[src/rtl/writeback_unit_if.sv]
// ---------------------------------------------------------------------------
// writeback_unit_if
// Bundles the instruction-retire handshake, data-memory read return and the
// register-file commit bus used by writeback_unit.
//   slave  : the writeback unit side (takes retire/memory inputs, drives commit)
//   master : the upstream/environment side
// Signals:
//   in_valid / in_ready                      retire handshake
//   RegWrite_in, MemtoReg_in,
//   Write_register_in, ALU_Result_in         retiring instruction fields
//   mem_rdata / mem_rvalid                   data-memory read return
//   RegWrite, MemtoReg, Write_register,
//   data, ALU_Result                         commit bus to the register file
//   busy, load_timeout                       status
// ---------------------------------------------------------------------------
interface writeback_unit_if #(
   parameter int DATA_W = 32,
   parameter int REG_AW = 5
);
   logic              in_valid;
   logic              in_ready;
   logic              RegWrite_in;
   logic              MemtoReg_in;
   logic [REG_AW-1:0] Write_register_in;
   logic [DATA_W-1:0] ALU_Result_in;
   logic [DATA_W-1:0] mem_rdata;
   logic              mem_rvalid;
   logic              RegWrite;
   logic              MemtoReg;
   logic [REG_AW-1:0] Write_register;
   logic [DATA_W-1:0] data;
   logic [DATA_W-1:0] ALU_Result;
   logic              busy;
   logic              load_timeout;

   modport slave (
      input  in_valid, RegWrite_in, MemtoReg_in, Write_register_in,
             ALU_Result_in, mem_rdata, mem_rvalid,
      output in_ready, RegWrite, MemtoReg, Write_register, data,
             ALU_Result, busy, load_timeout
   );

   modport master (
      output in_valid, RegWrite_in, MemtoReg_in, Write_register_in,
             ALU_Result_in, mem_rdata, mem_rvalid,
      input  in_ready, RegWrite, MemtoReg, Write_register, data,
             ALU_Result, busy, load_timeout
   );
endinterface

[src/rtl/writeback_unit.sv]
// ---------------------------------------------------------------------------
// writeback_unit
// Writeback stage feeding the register file. Accepts one retiring instruction
// (ALU result or load), waits for load data from a variable-latency memory
// with a bounded wait, then presents a one-cycle registered RegWrite commit.
// Ports:
//   clk    rising-edge clock
//   reset  asynchronous active-high reset
//   wb     writeback_unit_if.slave (retire handshake, memory return, commit bus)
// Optional build macro WB_PERF_CNT_EN adds:
//   retire_count     [31:0] commits plus silent retires
//   mem_stall_count  [31:0] cycles spent waiting on memory
// ---------------------------------------------------------------------------
module writeback_unit #(
   parameter int DATA_W      = 32,
   parameter int REG_AW      = 5,
   parameter int MEM_TIMEOUT = 15
) (
   input  logic                  clk,
   input  logic                  reset,
   writeback_unit_if.slave       wb
`ifdef WB_PERF_CNT_EN
   ,
   output logic [31:0]           retire_count,
   output logic [31:0]           mem_stall_count
`endif
);

   localparam int CNT_W = $clog2(MEM_TIMEOUT + 1);

   typedef enum logic [1:0] {
      IDLE,
      WAIT_MEM,
      COMMIT
   } state_t;

   state_t           state;
   state_t           next_state;
   logic [CNT_W-1:0] wait_cnt;

   logic silent_retire;
   logic cap_dest;
   logic cap_alu;
   logic cap_load;
   logic cnt_clear;
   logic cnt_inc;
   logic set_timeout;

   // State register; reset drops any pending write on the floor.
   always_ff @(posedge clk or posedge reset) begin
      if (reset) begin
         state <= IDLE;
      end else begin
         state <= next_state;
      end
   end

   // Next-state and capture-enable decode. A write to r0 is folded into the
   // silent-retire path because r0 can never be written. In WAIT_MEM an rvalid
   // on the final allowed cycle takes priority over abandoning the load.
   always_comb begin
      next_state    = state;
      silent_retire = 1'b0;
      cap_dest      = 1'b0;
      cap_alu       = 1'b0;
      cap_load      = 1'b0;
      cnt_clear     = 1'b0;
      cnt_inc       = 1'b0;
      set_timeout   = 1'b0;
      case (state)
         IDLE: begin
            if (wb.in_valid) begin
               if (!wb.RegWrite_in || (wb.Write_register_in == '0)) begin
                  silent_retire = 1'b1;
               end else if (!wb.MemtoReg_in) begin
                  cap_dest   = 1'b1;
                  cap_alu    = 1'b1;
                  next_state = COMMIT;
               end else if (wb.mem_rvalid) begin
                  cap_dest   = 1'b1;
                  cap_load   = 1'b1;
                  next_state = COMMIT;
               end else begin
                  cap_dest   = 1'b1;
                  cnt_clear  = 1'b1;
                  next_state = WAIT_MEM;
               end
            end
         end
         WAIT_MEM: begin
            if (wb.mem_rvalid) begin
               cap_load   = 1'b1;
               next_state = COMMIT;
            end else if (wait_cnt == CNT_W'(MEM_TIMEOUT - 1)) begin
               set_timeout = 1'b1;
               next_state  = IDLE;
            end else begin
               cnt_inc = 1'b1;
            end
         end
         COMMIT: begin
            next_state = IDLE;
         end
         default: begin
            next_state = IDLE;
         end
      endcase
   end

   // Commit bus and status registers. RegWrite is a registered copy of
   // "entering COMMIT", so it is high for exactly the COMMIT cycle and never
   // depends combinationally on inputs. The other commit fields only change on
   // capture so they hold between commits.
   always_ff @(posedge clk or posedge reset) begin
      if (reset) begin
         wb.RegWrite       <= 1'b0;
         wb.MemtoReg       <= 1'b0;
         wb.Write_register <= '0;
         wb.data           <= '0;
         wb.ALU_Result     <= '0;
         wb.load_timeout   <= 1'b0;
         wait_cnt          <= '0;
      end else begin
         wb.RegWrite <= (next_state == COMMIT);
         if (cap_dest) begin
            wb.Write_register <= wb.Write_register_in;
            wb.MemtoReg       <= wb.MemtoReg_in;
         end
         if (cap_alu) begin
            wb.ALU_Result <= wb.ALU_Result_in;
         end
         if (cap_load) begin
            wb.data <= wb.mem_rdata;
         end
         if (set_timeout) begin
            wb.load_timeout <= 1'b1;
         end
         if (cnt_clear) begin
            wait_cnt <= '0;
         end else if (cnt_inc) begin
            wait_cnt <= wait_cnt + 1'b1;
         end
      end
   end

   // Handshake and status are pure decodes of the state register.
   always_comb begin
      wb.in_ready = (state == IDLE);
      wb.busy     = (state != IDLE);
   end

`ifdef WB_PERF_CNT_EN
   // Free-running performance counters, wrapping naturally at 2^32.
   always_ff @(posedge clk or posedge reset) begin
      if (reset) begin
         retire_count    <= '0;
         mem_stall_count <= '0;
      end else begin
         if ((state == COMMIT) || silent_retire) begin
            retire_count <= retire_count + 32'd1;
         end
         if (state == WAIT_MEM) begin
            mem_stall_count <= mem_stall_count + 32'd1;
         end
      end
   end
`endif

endmodule

[src/flat_wrapper.sv]
// flat-port wrapper written by rule: the top's interface ports become plain ports
module writeback_unit_flat 
#(
   parameter int DATA_W      = 32,
   parameter int REG_AW      = 5,
   parameter int MEM_TIMEOUT = 15
)
  (clk, reset, wb_in_valid, wb_RegWrite_in, wb_MemtoReg_in, wb_Write_register_in, wb_ALU_Result_in, wb_mem_rdata, wb_mem_rvalid, wb_in_ready, wb_RegWrite, wb_MemtoReg, wb_Write_register, wb_data, wb_ALU_Result, wb_busy, wb_load_timeout);
  writeback_unit_if #(.DATA_W(DATA_W), .REG_AW(REG_AW)) wb_i ();
  input  logic clk;
  input  logic reset;
  input wire logic [$bits(wb_i.in_valid)-1:0] wb_in_valid;
  input wire logic [$bits(wb_i.RegWrite_in)-1:0] wb_RegWrite_in;
  input wire logic [$bits(wb_i.MemtoReg_in)-1:0] wb_MemtoReg_in;
  input wire logic [$bits(wb_i.Write_register_in)-1:0] wb_Write_register_in;
  input wire logic [$bits(wb_i.ALU_Result_in)-1:0] wb_ALU_Result_in;
  input wire logic [$bits(wb_i.mem_rdata)-1:0] wb_mem_rdata;
  input wire logic [$bits(wb_i.mem_rvalid)-1:0] wb_mem_rvalid;
  output wire logic [$bits(wb_i.in_ready)-1:0] wb_in_ready;
  output wire logic [$bits(wb_i.RegWrite)-1:0] wb_RegWrite;
  output wire logic [$bits(wb_i.MemtoReg)-1:0] wb_MemtoReg;
  output wire logic [$bits(wb_i.Write_register)-1:0] wb_Write_register;
  output wire logic [$bits(wb_i.data)-1:0] wb_data;
  output wire logic [$bits(wb_i.ALU_Result)-1:0] wb_ALU_Result;
  output wire logic [$bits(wb_i.busy)-1:0] wb_busy;
  output wire logic [$bits(wb_i.load_timeout)-1:0] wb_load_timeout;
  assign wb_i.in_valid = wb_in_valid;
  assign wb_i.RegWrite_in = wb_RegWrite_in;
  assign wb_i.MemtoReg_in = wb_MemtoReg_in;
  assign wb_i.Write_register_in = wb_Write_register_in;
  assign wb_i.ALU_Result_in = wb_ALU_Result_in;
  assign wb_i.mem_rdata = wb_mem_rdata;
  assign wb_i.mem_rvalid = wb_mem_rvalid;
  assign wb_in_ready = wb_i.in_ready;
  assign wb_RegWrite = wb_i.RegWrite;
  assign wb_MemtoReg = wb_i.MemtoReg;
  assign wb_Write_register = wb_i.Write_register;
  assign wb_data = wb_i.data;
  assign wb_ALU_Result = wb_i.ALU_Result;
  assign wb_busy = wb_i.busy;
  assign wb_load_timeout = wb_i.load_timeout;
  writeback_unit #(.DATA_W(DATA_W), .REG_AW(REG_AW), .MEM_TIMEOUT(MEM_TIMEOUT)) u_core (.clk(clk), .reset(reset), .wb(wb_i));
endmodule
[config.mk]
export PLATFORM = ihp-sg13g2
export DESIGN_NAME = writeback_unit_flat
export DESIGN_NICKNAME = d
export VERILOG_FILES = /design/src/rtl/writeback_unit_if.sv /design/src/rtl/writeback_unit.sv /design/src/flat_wrapper.sv
export SDC_FILE = /design/constraint.sdc
export NUM_CORES = 1
export LEC_CHECK = 0
export ABC_CLOCK_PERIOD_IN_PS = 1800
export BUFFER_PORTS_ARGS = -buffer_cell sg13g2_buf_4
export CAP_MARGIN = 30
export CORE_MARGIN = 25
export CORE_UTILIZATION = 43
export DETAILED_ROUTE_END_ITERATION = 7
export HOLD_SLACK_MARGIN = 0.12
export PLACE_DENSITY = 0.77
export SYNTH_ARGS = -nofsm -noshare
export SYNTH_HDL_FRONTEND = slang
export SYNTH_SLANG_ARGS = --single-unit
[constraint.sdc]
create_clock -name clk -period 1.8 [get_ports clk]
set_input_delay 0.18 -clock clk [delete_from_list [all_inputs] [get_ports clk]]
set_output_delay 0.18 -clock clk [all_outputs]
set_load 0.01 [all_outputs]
# Yosys cells after proc, flatten, opt, wreduce, memory -nomap -nowiden
# Cells that the tools add are included.
[totals]
regBits = 78
latch_bits = 0
mem_bits_rw = 0
rom_bits = 0
inputBits = 75
mem_count = 0
[classes]
add_sub_neg = 1
multipliers = 0
n_div = 0
order_cmp = 0
eq_ne = 3
n_shift = 0
n_mux = 32
bitwise_logic = 0
n_reduce_logical = 6
[ops]
columns = ["op", "count"]
rows = [
  ["1-bit two-way mux", 22],
  ["2-bit two-way mux", 6],
  ["4-bit two-way mux", 2],
  ["5-bit zero test", 1],
  ["4-bit by 1-bit adder with 4-bit output (second input constant)", 1],
  ["4-bit == test (second input constant)", 1],
  ["2-bit one-hot mux with 2 select lines", 1],
  ["2-bit nonzero test", 2],
  ["2-bit by 1-bit == test with 1-bit output (second input constant)", 1],
  ["2-bit == test (second input constant)", 1],
  ["2-bit zero test", 1],
  ["1-bit one-hot mux with 2 select lines", 1],
  ["1-bit zero test", 1],
  ["1-bit logical OR", 1],
]

# Logic depth before layout (Yosys ltp)
# Gate-level depths: netlist (run 1).
[logic_depth]
ltp_word = 6
ltp_mapped = 7

# Worst setup path after synthesis (run 1)
# No wires, ideal clock.
[synth_path]
kind = "input to register"
start = "in wb_Write_register_in[2]"
end = "reg, netlist name u_core.wb.data[0]"
setup_ns = 0.122
arrival_ns = 0.890
required_ns = 1.678
setup_slack_ns = 0.789
cell_stages = 6
path_buffers = 2
cell_sequence = "nor4_2 nand2b_1 a22oi_1 buf_2 buf_8 mux2_1"
[synth_between]
elab_chain_len = 5
[synth_lines]
columns = ["item", "line_no", "text"]
rows = [
  ["from (decl)", "flat_wrapper.sv:15", "input wire logic [$bits(wb_i.Write_register_in)-1:0] wb_Write_register_in;"],
  ["5-bit zero test", "writeback_unit.sv:73", "if (!wb.RegWrite_in || (wb.Write_register_in == '0)) begin"],
  ["1-bit logical OR", "writeback_unit.sv:73", ""],
  ["1-bit two-way mux", "writeback_unit.sv:73", ""],
  ["1-bit two-way mux", "writeback_unit.sv:72", "if (wb.in_valid) begin"],
  ["1-bit one-hot mux with 2 select lines", "writeback_unit.sv:70", "case (state)"],
]
# No other way between the ends.
# A chain may end at the register's enable or synchronous reset.

# Final worst setup path (run 1)
[layout_path]
start = "in wb_Write_register_in[3]"
end = "reg, netlist name u_core.wb.ALU_Result[16]"
[layout_between]
elab_chain_len = 5
[layout_lines]
columns = ["item", "line_no"]
rows = [
  ["5-bit zero test", "writeback_unit.sv:73"],
  ["1-bit logical OR", "writeback_unit.sv:73"],
  ["1-bit two-way mux", "writeback_unit.sv:73"],
  ["1-bit two-way mux", "writeback_unit.sv:72"],
  ["1-bit two-way mux", "writeback_unit.sv:70"],
]
# No other way between the ends.

==> results.py, run 1 <==
metrics = {
    "outcome": {
        "outcome": "finished, violations left",
        "violations": "fanout limit",
    },
    "placed_design": {
        "postPlaceCellArea_um2": 7760,
        "dp.final_hpwl_um": 11000,
        "routabilityCongestion": 0.572,
        "port_buffers": 148,
        "dp_cells": 362,
    },
    "worst_setup_path": {
        "timing.critical_path.cells": "dlygate4sd3_1, buf_4, nor4_2, nand2b_1, nand3b_1, buf_1, buf_1, mux2_1",
        "critical-path-top-delay-family": "buffers and inverters",
        "cp_slowest_stage_delay_ns": 0.37,
        "worstPathRequired_ns": 2.01,
        "worst_path_max_delay_cell": "sg13g2_dlygate4sd3_1",
        "worstSetupEndpointType": "register",
        "arrival_time_reported_for_the_critical_path_endpoint_ns": 1.67,
        "wp_buf_inv": 4,
        "cp-start-kind": "input port",
        "regToRegSetupSlack_ns": 0.44,
        "worst_r2r_startpoint": "u_core.wb.RegWrite",
        "crit_path_max_fanout": 8,
        "timing.rr.end": "u_core.wb.ALU_Result[16]",
        "critical-path-top-cell-by-count": "sg13g2_buf_1",
        "worst-setup-path-type": "input port to register",
        "reg2reg_depth": 6,
    },
    "floorplan": {
        "initial_cell_density_of_the_core": 0.450,
        "die_height_um": 164,
        "rows": 29,
        "core_area_um2": 12400,
        "floorplan.io_pins": 149,
        "die_area_um2": 26900,
        "tapCellCount": 0,
        "die_width_um": 164,
    },
    "final_layout": {
        "finish.net_count": 526,
        "layout-area-overhead-vs-synth_pct": 66.6,
        "diodes": 0,
        "final_cells": 452,
        "finish.instance_area_um2": 9310,
        "final_layout_size_suffix_gt1_frac": 0.376,
        "fillerInstances": 465,
    },
    "min_path": {
        "min_from": "wb_mem_rvalid",
        "hold_depth": 4,
        "worst_hold_path_class": "input port to register",
        "end_of_the_worst_hold_path": "u_core.wb.RegWrite",
    },
    "drt": {
        "drc": 0,
        "iteration_count_of_the_initial_detailed_routing_pass": 4,
        "drt_antenna_net_count": 0,
        "drt_first_iter_violations": 90,
        "wl_per_cell_um": 33.2,
        "routed_wirelength_um": 15000,
        "vias": 2429,
        "route.detailed.vias_per_inst": 5.37,
    },
    "sta": {
        "drv_fanout": 1,
        "timing.final.crit_share": 0.809,
        "finalCriticalPeriod_ns": 1.46,
        "timing.final.max_slew_violations": 0,
        "fmaxAchievable_mhz": 687,
        "timing.max_slew.rel_slack": 0.877,
        "setup_violations_final": 0,
        "hold_ws_ns": 0.181,
        "fin_clk_skew_ns": 0.00607,
        "rsz0062_at_grt": "false",
        "timing.setup.tns_ns": 0,
        "final-hold-violation-count": 0,
        "tightest_slew_ns": 0.310,
    },
    "global_routing": {
        "grt_util_all_layers": 0.0768,
        "grt_overflow": 0,
        "grt_pass1_wl_um": 21800,
        "grt_start_max_net_pins": 17,
        "first_global_vias": 2706,
        "number_of_antenna_violations_at_the_first_check_in_global_routing": 0,
    },
    "clocking": {
        "tritoncts_clock_tree": "built",
        "clk_path_buf_depth": 2,
        "cts-buffers-inserted": 17,
        "cell_chosen_for_the_clock_root": "sg13g2_buf_4",
        "ctsHoldBuffers": 70,
        "clk_pin_slew_worst_paths_ns": 0.03,
        "cts_sinks": 77,
        "htreeDepth": 4,
        "post_cts.resized_instances": 0,
        "cts_post_setup_buffers_inserted": 0,
        "worst_skew_pair.late_latency_ns": 0.33,
    },
    "yosys": {
        "postSynthRegisterBits": 77,
        "mapped_area_um2": 5590,
        "number_of_nets_produced_by_synthesis": 272,
        "ys_types": 25,
        "syn_area_per_cell_um2": 28.4,
        "yosys_warnings": 1,
        "syn_inst": 197,
        "synth_sequential_area_ratio": 0.675,
    },
    "pwr": {
        "pwr_density_cell_nw_per_um2": 585,
        "p_leak_nw": 304,
        "report.power.total_mw": 5.44,
        "worst_ir_drop_vdd_mv": 9.26,
    },
    "run": {
        "maxCapViolations": 0,
    },
}
## power breakdown
part           internal [mW]  switching [mW]
Sequential              2.92           0.183
Clock                  0.674           0.430
Combinational          0.811           0.422
## cell usage after synthesis, drive strengths merged
cell type / number / area, um2
mux2: 67 / 1220
a21o: 4 / 50.8
a21oi: 1 / 9.07
dfrbpq: 77 / 3770
buf: 9 / 174
inv: 5 / 27.2
xnor2: 3 / 43.5
nor4: 2 / 32.7
and2: 3 / 27.2
nand2b: 4 / 36.3
nand3b: 1 / 12.7
a22oi: 2 / 21.7
nand2: 5 / 36.3
nor2: 5 / 39.9
o21ai: 1 / 9.07
and4: 1 / 14.5
or2: 1 / 9.07
nor2b: 1 / 9.07
nor3: 3 / 27.2
nand4: 1 / 10.9
nand3: 1 / 9.07
## state kept, by name, summed over array words and instances, names as in the netlist
| register | flops |
|---|---|
| u_core.wait_cnt | 4 |
| u_core.state | 1 |
| u_core.wb.ALU_Result | 32 |
| u_core.wb.RegWrite | 1 |
| u_core.wb.Write_register | 5 |
| u_core.wb.load_timeout | 1 |
| u_core.wb.MemtoReg | 1 |
| u_core.wb.data | 32 |
## worst register-to-register path, stage delays in order, from the launching register on
cell	delay, ns
sg13g2_dfrbpq_1	0.20
sg13g2_or2_1	0.16
sg13g2_nor2_2	0.13
sg13g2_nand3b_1	0.15
sg13g2_buf_1	0.19
sg13g2_buf_1	0.23
sg13g2_mux2_1	0.19
## how the worst max path moves through the flow
| stage | start | end | slack, ns | depth (start not counted) |
|---|---|---|---|---|
| after floorplan | reset | u_core.state[0] | 0.07 | 1 |
| after global placement | wb_Write_register_in[2] | u_core.wb.ALU_Result[9] | 0.38 | 7 |
| after detailed placement | wb_Write_register_in[2] | u_core.wb.ALU_Result[13] | 0.38 | 7 |
| after CTS | wb_Write_register_in[2] | u_core.wb.ALU_Result[16] | 0.35 | 8 |
| after global routing | wb_Write_register_in[3] | u_core.wb.ALU_Result[16] | 0.23 | 8 |
| final | wb_Write_register_in[3] | u_core.wb.ALU_Result[16] | 0.34 | 8 |
## per-layer routing
layer	up-vias	track usage	routed length [um]
Metal3	21	0.114	6290
Metal1	1264	-	-
Metal2	1144	0.203	8650
Metal4	0	0	61
Metal5	-	0	0
## stage by stage
stage | setup slack [ns] | utilization
after floorplan | 0.0743 | -
after global placement | 0.380 | 0.625
after detailed placement | 0.384 | 0.625
after CTS | 0.351 | 0.750
after global routing | 0.227 | 0.750
final | 0.343 | 0.750
## placed cells by master (no fill, tap or decap), drive strengths merged
cell type	n
nand2b	4
or2	1
a21oi	1
nor3	3
nand2	5
dfrbpq	77
and2	3
nand4	1
and4	1
nand3b	1
a21o	4
inv	8
a22oi	2
dlygate4sd3	70
buf	191
nor2	5
nor4	2
mux2	67
o21ai	1
nand3	1
nor2b	1
xnor2	3
## cells by family (layout without fill, tap and decap cells)
kind of cell,after synthesis,count (layout),share of synthesized area
mux,67,67,0.218
simple gates,28,28,0.0474
compound gates,8,8,0.0162
xor+xnor,3,3,0.00779
flops,77,77,0.675
buf+inv,14,269,0.0360
## layout make-up
type | count | area, um2 | share of cell area
multi-input cells | 106 | 1610 | 0.173
clock inverters | 3 | 16.3 | 0.00175
repair buffers | 244 | 3490 | 0.374
flip-flops and latches | 77 | 3770 | 0.405
inverters | 5 | 27.2 | 0.00292
clock buffers | 17 | 392 | 0.0421
Power figures use the tool's default switching activity.
==> run 2, diff against run 1 <==
--- a/config.mk
+++ b/config.mk
@@ -5,14 +5,15 @@
 export SDC_FILE = /design/constraint.sdc
 export NUM_CORES = 1
 export LEC_CHECK = 0
-export ABC_CLOCK_PERIOD_IN_PS = 1800
+export ABC_AREA = 1
+export ABC_CLOCK_PERIOD_IN_PS = 1300
 export BUFFER_PORTS_ARGS = -buffer_cell sg13g2_buf_4
 export CAP_MARGIN = 30
 export CORE_MARGIN = 25
-export CORE_UTILIZATION = 43
+export CORE_UTILIZATION = 45
 export DETAILED_ROUTE_END_ITERATION = 7
 export HOLD_SLACK_MARGIN = 0.12
-export PLACE_DENSITY = 0.77
+export PLACE_DENSITY = 0.78
 export SYNTH_ARGS = -nofsm -noshare
 export SYNTH_HDL_FRONTEND = slang
 export SYNTH_SLANG_ARGS = --single-unit
==> constraint.sdc (replaced) <==
create_clock -name clk -period 1.3 [get_ports clk]
set_input_delay 0.13 -clock clk [delete_from_list [all_inputs] [get_ports clk]]
set_output_delay 0.13 -clock clk [all_outputs]
set_load 0.01 [all_outputs]
==> run 2 against run 1 <==
  * First-iteration DRC count grew 140%
  * Register-to-register slack lost 0.38 ns
  * Sequential power grew 36%
  * Wire length grew 19%
  * Sequential share of layout area shrank 3.2 points
  * Critical path depth shrank 2
  * Combinational power grew 41%
  * Clock power grew 40%
  * Sequential cell count is the same
  * The flow still finishes with violations (fanout limit)
==> results.py, run 2 <==
metrics = {
    "clocking": {
        "clk_pin_slew_worst_paths_ns": 0.03,
        "clk_path_buf_depth": 2,
        "worst_skew_pair.late_latency_ns": 0.33,
        "htreeDepth": 4,
        "tritoncts_clock_tree": "built",
        "cts_sinks": 77,
        "cell_chosen_for_the_clock_root": "sg13g2_buf_4",
        "cts-buffers-inserted": 17,
    },
    "yosys": {
        "mapped_area_um2": 6220,
        "synth.top_cell.area_share": 0.607,
        "synth_top_cells_by_area": "sg13g2_dfrbpq_1, sg13g2_nand2_2, sg13g2_nand2_1",
        "synth_flop_cell": "sg13g2_dfrbpq_1",
        "yosys.area.top_type": "sg13g2_dfrbpq_1",
        "postSynthRegisterBits": 77,
        "synth_sequential_area_ratio": 0.607,
        "number_of_nets_produced_by_synthesis": 424,
        "synth_common_cells": "sg13g2_dfrbpq_1, sg13g2_nand2_2, sg13g2_nand2_1",
        "ys_types": 18,
        "syn_area_per_cell_um2": 17.8,
        "yosys_warnings": 1,
        "syn_inst": 349,
        "post-synth-top-count-cell": "sg13g2_dfrbpq_1",
    },
    "placed_design": {
        "dp.final_hpwl_um": 12700,
        "port_buffers": 148,
        "place_worst_setup_slack_ns": 0.0677,
        "dp_cells": 520,
        "routabilityCongestion": 0.584,
    },
    "final_layout": {
        "commonest_cells_after_routing_fill_and_taps_aside": "sg13g2_buf_4, sg13g2_dfrbpq_1, sg13g2_dlygate4sd3_1",
        "final_util": 0.764,
        "layout-area-overhead-vs-synth_pct": 62.6,
        "final_layout_size_suffix_gt1_frac": 0.403,
        "reg_top3": "u_core.wb.ALU_Result (32), u_core.wb.data (32), u_core.wb.Write_register (5)",
        "finish.net_count": 692,
        "final_cells": 618,
        "layout_commonest_cell": "sg13g2_buf_4",
        "diodes": 0,
    },
    "sta": {
        "finalCriticalPeriod_ns": 1.30,
        "fmaxAchievable_mhz": 770,
        "setup_violations_final": 0,
        "final-hold-violation-count": 0,
        "timing.final.ws_setup_ns": 0.00115,
        "timing.max_slew.rel_slack": 0.883,
        "fin_clk_skew_ns": 0.00218,
        "timing.final.max_slew_violations": 0,
        "tightest_slew_ns": 0.293,
        "drv_fanout": 1,
        "timing.final.crit_share": 0.999,
    },
    "pwr": {
        "power.combinational.fraction": 0.232,
        "clockPowerShare": 0.206,
        "seq_power_share": 0.563,
        "switching_share": 0.209,
        "power.internal_mw": 5.93,
        "report.power.total_mw": 7.49,
        "power.net_switching_mw": 1.57,
        "pwr_density_cell_nw_per_um2": 741,
        "p_leak_nw": 314,
        "worst_ir_drop_vdd_mv": 10.5,
    },
    "worst_setup_path": {
        "wp_buf_inv": 4,
        "critical-path-top-delay-family": "buffers and inverters",
        "critical-path-top-cell-by-count": "sg13g2_dlygate4sd3_1",
        "cp_slowest_stage_delay_ns": 0.39,
        "worstPathRequired_ns": 1.51,
        "cp-start-kind": "input port",
        "worst_path_max_delay_cell": "sg13g2_dlygate4sd3_1",
        "timing.critical_path.cells": "dlygate4sd3_1, buf_4, nor2b_2, dlygate4sd3_1, a21oi_1, dlygate4sd3_1",
        "arrival_time_reported_for_the_critical_path_endpoint_ns": 1.51,
        "crit_path_max_fanout": 4,
        "worstSetupEndpointType": "register",
        "worst-setup-path-type": "input port to register",
    },
    "floorplan": {
        "core_area_um2": 13200,
        "rows": 30,
        "die_width_um": 168,
        "die_area_um2": 28100,
        "floorplan.io_pins": 149,
        "initial_cell_density_of_the_core": 0.470,
        "die_height_um": 168,
        "tapCellCount": 0,
    },
    "global_routing": {
        "grt_pass1_wl_um": 26300,
        "grt_util_all_layers": 0.0850,
        "grt_overflow": 0,
        "grt_start_max_net_pins": 17,
        "number_of_antenna_violations_at_the_first_check_in_global_routing": 0,
        "first_global_vias": 3512,
    },
    "outcome": {
        "outcome": "finished, violations left",
        "violations": "fanout limit",
    },
    "drt": {
        "drt_first_iter_violations": 217,
        "routed_wirelength_um": 17800,
        "route.detailed.vias_per_inst": 5.34,
        "drt_antenna_net_count": 0,
        "vias": 3298,
        "wl_per_cell_um": 28.8,
        "drc": 0,
        "iteration_count_of_the_initial_detailed_routing_pass": 4,
    },
    "min_path": {
        "worst_hold_path_class": "input port to register",
    },
    "run": {
        "maxCapViolations": 0,
    },
}
[run 2: cell types whose count changed in the layout (fill, tap and decap cells not counted), moves of 4 or more]
| cell | previous run | this run |
|---|---|---|
| sg13g2_nand2_2 | 0 | 63 |
| sg13g2_nand2_1 | 5 | 49 |
| sg13g2_o21ai_1 | 1 | 37 |
| sg13g2_buf_2 | 3 | 9 |
| sg13g2_dlygate4sd3_1 | 70 | 74 |
| sg13g2_buf_1 | 23 | 32 |
| sg13g2_inv_1 | 8 | 46 |
| sg13g2_nand3_1 | 1 | 36 |
| sg13g2_mux2_1 | 67 | 0 |
| sg13g2_a21o_1 | 4 | 0 |
[run 2: what timing repair did]
action                                 4_1_cts  5_1_grt
endpoints found under the hold margin       74        0
hold buffers                                74        0
setup buffers                                0        4
gates resized for setup                      0        9
setup endpoints to repair                    0       37
[run 2: worst min-delay path: stages]
cell and delay (ns):
sg13g2_buf_4 0.07, sg13g2_nor2_2 0.05, sg13g2_buf_4 0.09, sg13g2_nand2_1 0.04
sg13g2_o21ai_1 0.04
[run 2: worst paths after layout]
| check | start | endpoint | slack (ns) | depth (start not counted) |
|---|---|---|---|---|
| setup / recovery | wb_mem_rvalid | u_core.wb.RegWrite | 0.001 | 6 |
| hold / removal | wb_MemtoReg_in | u_core.wb.ALU_Result[13] | 0.15 | 5 |
| setup reg to reg | u_core.wb.RegWrite | u_core.wb.RegWrite | 0.06 | 7 |
| hold reg to reg | u_core.wb.load_timeout | u_core.wb.load_timeout | 0.29 | 1 |
| max in group asynchronous | reset | u_core.wb.RegWrite | 0.83 | 4 |
| min in group asynchronous | reset | u_core.wb.data[23] | 0.20 | 3 |
[run 2: power groups by stage]
stage	Clock (mW)	Sequential [mW]	Combinational, mW
2_1_floorplan	0	4.29	0.469
3_3_place_gp	0	4.22	1.52
3_5_place_dp	0	4.24	1.56
4_1_cts	1.56	4.21	1.72
5_1_grt	1.66	4.26	1.87
6_report	1.54	4.22	1.74
[run 2: layout make-up]
| type | instances | area (um2) |
|---|---|---|
| fillers | 505 | 3120 |
| flip-flops and latches | 77 | 3770 |
| repair buffers | 268 | 3770 |
| inverters | 46 | 256 |
| clock inverters | 3 | 16.3 |
| clock buffers | 17 | 392 |
| multi-input cells | 207 | 1900 |
[run 2: cells by family after synthesis]
family	after synthesis	share of synthesized area
AND/OR/NAND/NOR	167	0.247
buffers and inverters	65	0.0881
AO/OA/AOI/OAI	40	0.0584
flip-flops	77	0.607
[run 2: per-stage QoR]
step           setup TNS [ns]  cell area, um2  hold slack (ns)
2_1_floorplan               0            6220            0.222
3_3_place_gp                0            8440            0.280
3_5_place_dp                0            8440            0.281
4_1_cts                     0           10100            0.123
5_1_grt               -0.0351           10100            0.141
6_report                    0           10100            0.146
[run 2: per-layer routing]
metal / vias to the layer above / routed length, um / GRT usage
Metal5: - / 28 / 0
Metal3: 64 / 6720 / 0.116
Metal2: 1543 / 10700 / 0.237
Metal1: 1689 / - / -
Metal4: 2 / 338 / 0.00127
==> run 3, diff against run 2 <==
--- a/config.mk
+++ b/config.mk
@@ -7,7 +7,7 @@
 export LEC_CHECK = 0
 export ABC_AREA = 1
 export ABC_CLOCK_PERIOD_IN_PS = 1300
-export BUFFER_PORTS_ARGS = -buffer_cell sg13g2_buf_4
+export BUFFER_PORTS_ARGS = -buffer_cell sg13g2_buf_2
 export CAP_MARGIN = 30
 export CORE_MARGIN = 25
 export CORE_UTILIZATION = 45
==> run 3 against run 2 <==
  * The flow still finishes with violations (fanout limit)
  * Highest routed layer is now Metal4
  * Largest power group unchanged
  * Non-clock buffer count up 4
  * Global-route usage decreased by 0.10 points
  * Sequential share of layout area is 3.1 points higher
  * Critical path type unchanged
  * Core utilization decreased by 5.9 points
  * Worst setup slack improved by 0.016 ns
  * Via count shrank 0.36%
  * Total power shrank 4.3%
  * Combinational power decreased by 18%
  * Wire length decreased by 2.5%
  * Hold slack worse by 0.012 ns
==> results.py, run 3 (same netlist as run 2, synthesis figures left out) <==
metrics = {
    "final_layout": {
        "diodes": 0,
        "layout_commonest_cell": "sg13g2_buf_2",
        "layout-area-overhead-vs-synth_pct": 50.0,
        "finish.net_count": 696,
        "reg_top3": "u_core.wb.ALU_Result (32), u_core.wb.data (32), u_core.wb.Write_register (5)",
        "final_layout_size_suffix_gt1_frac": 0.404,
        "commonest_cells_after_routing_fill_and_taps_aside": "sg13g2_buf_2, sg13g2_dfrbpq_1, sg13g2_dlygate4sd3_1",
        "fillerInstances": 579,
    },
    "sta": {
        "tightest_slew_ns": 0.268,
        "final-hold-violation-count": 0,
        "fin_clk_skew_ns": 0.00420,
        "rsz0062_at_grt": "false",
        "drv_fanout": 1,
        "setup_violations_final": 0,
        "timing.final.max_slew_violations": 0,
        "fmaxAchievable_mhz": 780,
        "timing.max_slew.rel_slack": 0.893,
        "timing.final.ws_setup_ns": 0.0172,
        "finalCriticalPeriod_ns": 1.28,
        "timing.setup.tns_ns": 0,
        "timing.final.crit_share": 0.987,
    },
    "drt": {
        "routed_wirelength_um": 17300,
        "drt_first_iter_violations": 247,
        "wl_per_cell_um": 27.9,
        "metal4WireLength_um": 365,
        "dr_wl_metal3_um": 6600,
        "iteration_count_of_the_initial_detailed_routing_pass": 4,
        "drt_antenna_net_count": 0,
        "wl_metal2_um": 10400,
        "route.detailed.vias_per_inst": 5.28,
        "drc": 0,
        "vias": 3286,
    },
    "outcome": {
        "outcome": "finished, violations left",
        "violations": "fanout limit",
    },
    "worst_setup_path": {
        "worst_r2r_startpoint": "u_core.wb.RegWrite",
        "timing.critical_path.cells": "dlygate4sd3_1, buf_2, nor2b_1, dlygate4sd3_1, a21oi_1, dlygate4sd3_1",
        "worstPathRequired_ns": 1.52,
        "timing.rr.end": "u_core.wb.ALU_Result[23]",
        "worst-setup-path-type": "input port to register",
        "critical-path-top-cell-by-count": "sg13g2_dlygate4sd3_1",
        "arrival_time_reported_for_the_critical_path_endpoint_ns": 1.50,
        "cp-start-kind": "input port",
        "cp_slowest_stage_delay_ns": 0.40,
        "critical-path-top-delay-family": "buffers and inverters",
        "crit_path_max_fanout": 4,
        "reg2reg_depth": 9,
        "worstSetupEndpointType": "register",
        "wp_buf_inv": 4,
        "regToRegSetupSlack_ns": 0.11,
        "worst_path_max_delay_cell": "sg13g2_dlygate4sd3_1",
    },
    "clocking": {
        "tritoncts_clock_tree": "built",
        "htreeDepth": 4,
        "clk_pin_slew_worst_paths_ns": 0.03,
        "cts_sinks": 77,
        "worst_skew_pair.late_latency_ns": 0.33,
        "cell_chosen_for_the_clock_root": "sg13g2_buf_4",
        "clk_path_buf_depth": 2,
        "cts-buffers-inserted": 17,
    },
    "pwr": {
        "power.internal_mw": 5.64,
        "p_leak_nw": 335,
        "worst_ir_drop_vdd_mv": 19.3,
        "power.combinational.fraction": 0.199,
        "switching_share": 0.213,
        "seq_power_share": 0.584,
        "power.net_switching_mw": 1.53,
        "clockPowerShare": 0.217,
        "pwr_density_cell_nw_per_um2": 769,
    },
    "floorplan": {
        "core_area_um2": 13200,
        "die_area_um2": 28100,
        "rows": 30,
        "tapCellCount": 0,
        "die_height_um": 168,
        "floorplan.io_pins": 149,
        "initial_cell_density_of_the_core": 0.470,
        "die_width_um": 168,
    },
    "min_path": {
        "min_from": "wb_MemtoReg_in",
        "end_of_the_worst_hold_path": "u_core.wb.ALU_Result[12]",
        "worst_hold_path_class": "input port to register",
        "hold_depth": 5,
    },
    "global_routing": {
        "grt_start_max_net_pins": 17,
        "grt_util_all_layers": 0.0840,
        "number_of_antenna_violations_at_the_first_check_in_global_routing": 0,
        "grt_pass1_wl_um": 25900,
        "first_global_vias": 3418,
        "grt_overflow": 0,
    },
    "placed_design": {
        "port_buffers": 148,
        "place_worst_setup_slack_ns": 0.109,
        "routabilityCongestion": 0.579,
        "dp.final_hpwl_um": 12100,
    },
    "run": {
        "maxCapViolations": 0,
    },
}
[run 3: changes by cell type in the layout (fill, tap and decap cells not counted), moves of 2 or more]
cell                  delta
sg13g2_dlygate4sd3_1     +2
sg13g2_buf_4           -145
sg13g2_buf_8             -3
sg13g2_buf_2           +151
[run 3: how the worst max path moves through the flow]
stage / cells past startpoint / end / slack, ns / startpoint
final: 6 / u_core.wb.RegWrite / 0.02 / wb_mem_rvalid
after CTS: 6 / u_core.wb.RegWrite / 0.08 / wb_mem_rvalid
after detailed placement: 9 / u_core.wb.ALU_Result[21] / 0.11 / u_core.wb.RegWrite
after floorplan: 1 / u_core.state[0] / 0.29 / reset
after global placement: 8 / u_core.wb.data[12] / 0.16 / u_core.wb.RegWrite
after global routing: 9 / u_core.wb.ALU_Result[23] / 0.00001 / u_core.wb.RegWrite
[run 3: repair_timing]
item	in CTS	in global routing
hold endpoints to repair	77	0
setup endpoints to repair	0	15
hold buffers	76	0
resized for setup	0	6
setup buffers	0	0
[run 3: layout make-up]
cell class,instances,area (um2),share of cell area
flip-flops and latches,77,3770,0.405
repair buffers,272,2990,0.321
multi-input cells,207,1900,0.204
clock buffers,17,392,0.0420
inverters,46,256,0.0274
clock inverters,3,16.3,0.00175
[run 3: worst reg2reg max path, stage delays in order (launching register included)]
cell and delay (ns):
sg13g2_dfrbpq_1 0.20, sg13g2_inv_2 0.04, sg13g2_nand2_2 0.07, sg13g2_nor2_2 0.09, sg13g2_nand2_2 0.11, sg13g2_nor2_2 0.11
sg13g2_buf_4 0.14, sg13g2_buf_2 0.13, sg13g2_nand2_1 0.10, sg13g2_o21ai_1 0.05
[run 3: through the flow]
step | std cells | utilization | hold slack [ns] | area, um2 | total power [mW]
5_1_grt | 622 | 0.705 | 0.138 | 9320 | 7.48
2_1_floorplan | 349 | - | 0.222 | 6220 | 4.76
6_report | 622 | 0.705 | 0.133 | 9320 | 7.17
3_5_place_dp | 526 | 0.579 | 0.280 | 7660 | 5.46
3_3_place_gp | 526 | 0.579 | 0.274 | 7660 | 5.42
4_1_cts | 622 | 0.704 | 0.125 | 9310 | 7.16
[run 3: metal layers]
metal	up-vias	share of wire	track usage
Metal1	1707	-	-
Metal2	1516	0.60	0.237
Metal3	63	0.38	0.111
Metal4	0	0.021	0.00238
Metal5	-	0	0
[run 3: power by group through the flow]
| stage | combinational, mW | clock [mW] | sequential [mW] |
|---|---|---|---|
| after floorplan | 0.469 | 0 | 4.29 |
| after global placement | 1.23 | 0 | 4.19 |
| after detailed placement | 1.26 | 0 | 4.20 |
| after CTS | 1.41 | 1.57 | 4.18 |
| after global routing | 1.55 | 1.69 | 4.24 |
| final | 1.43 | 1.56 | 4.19 |
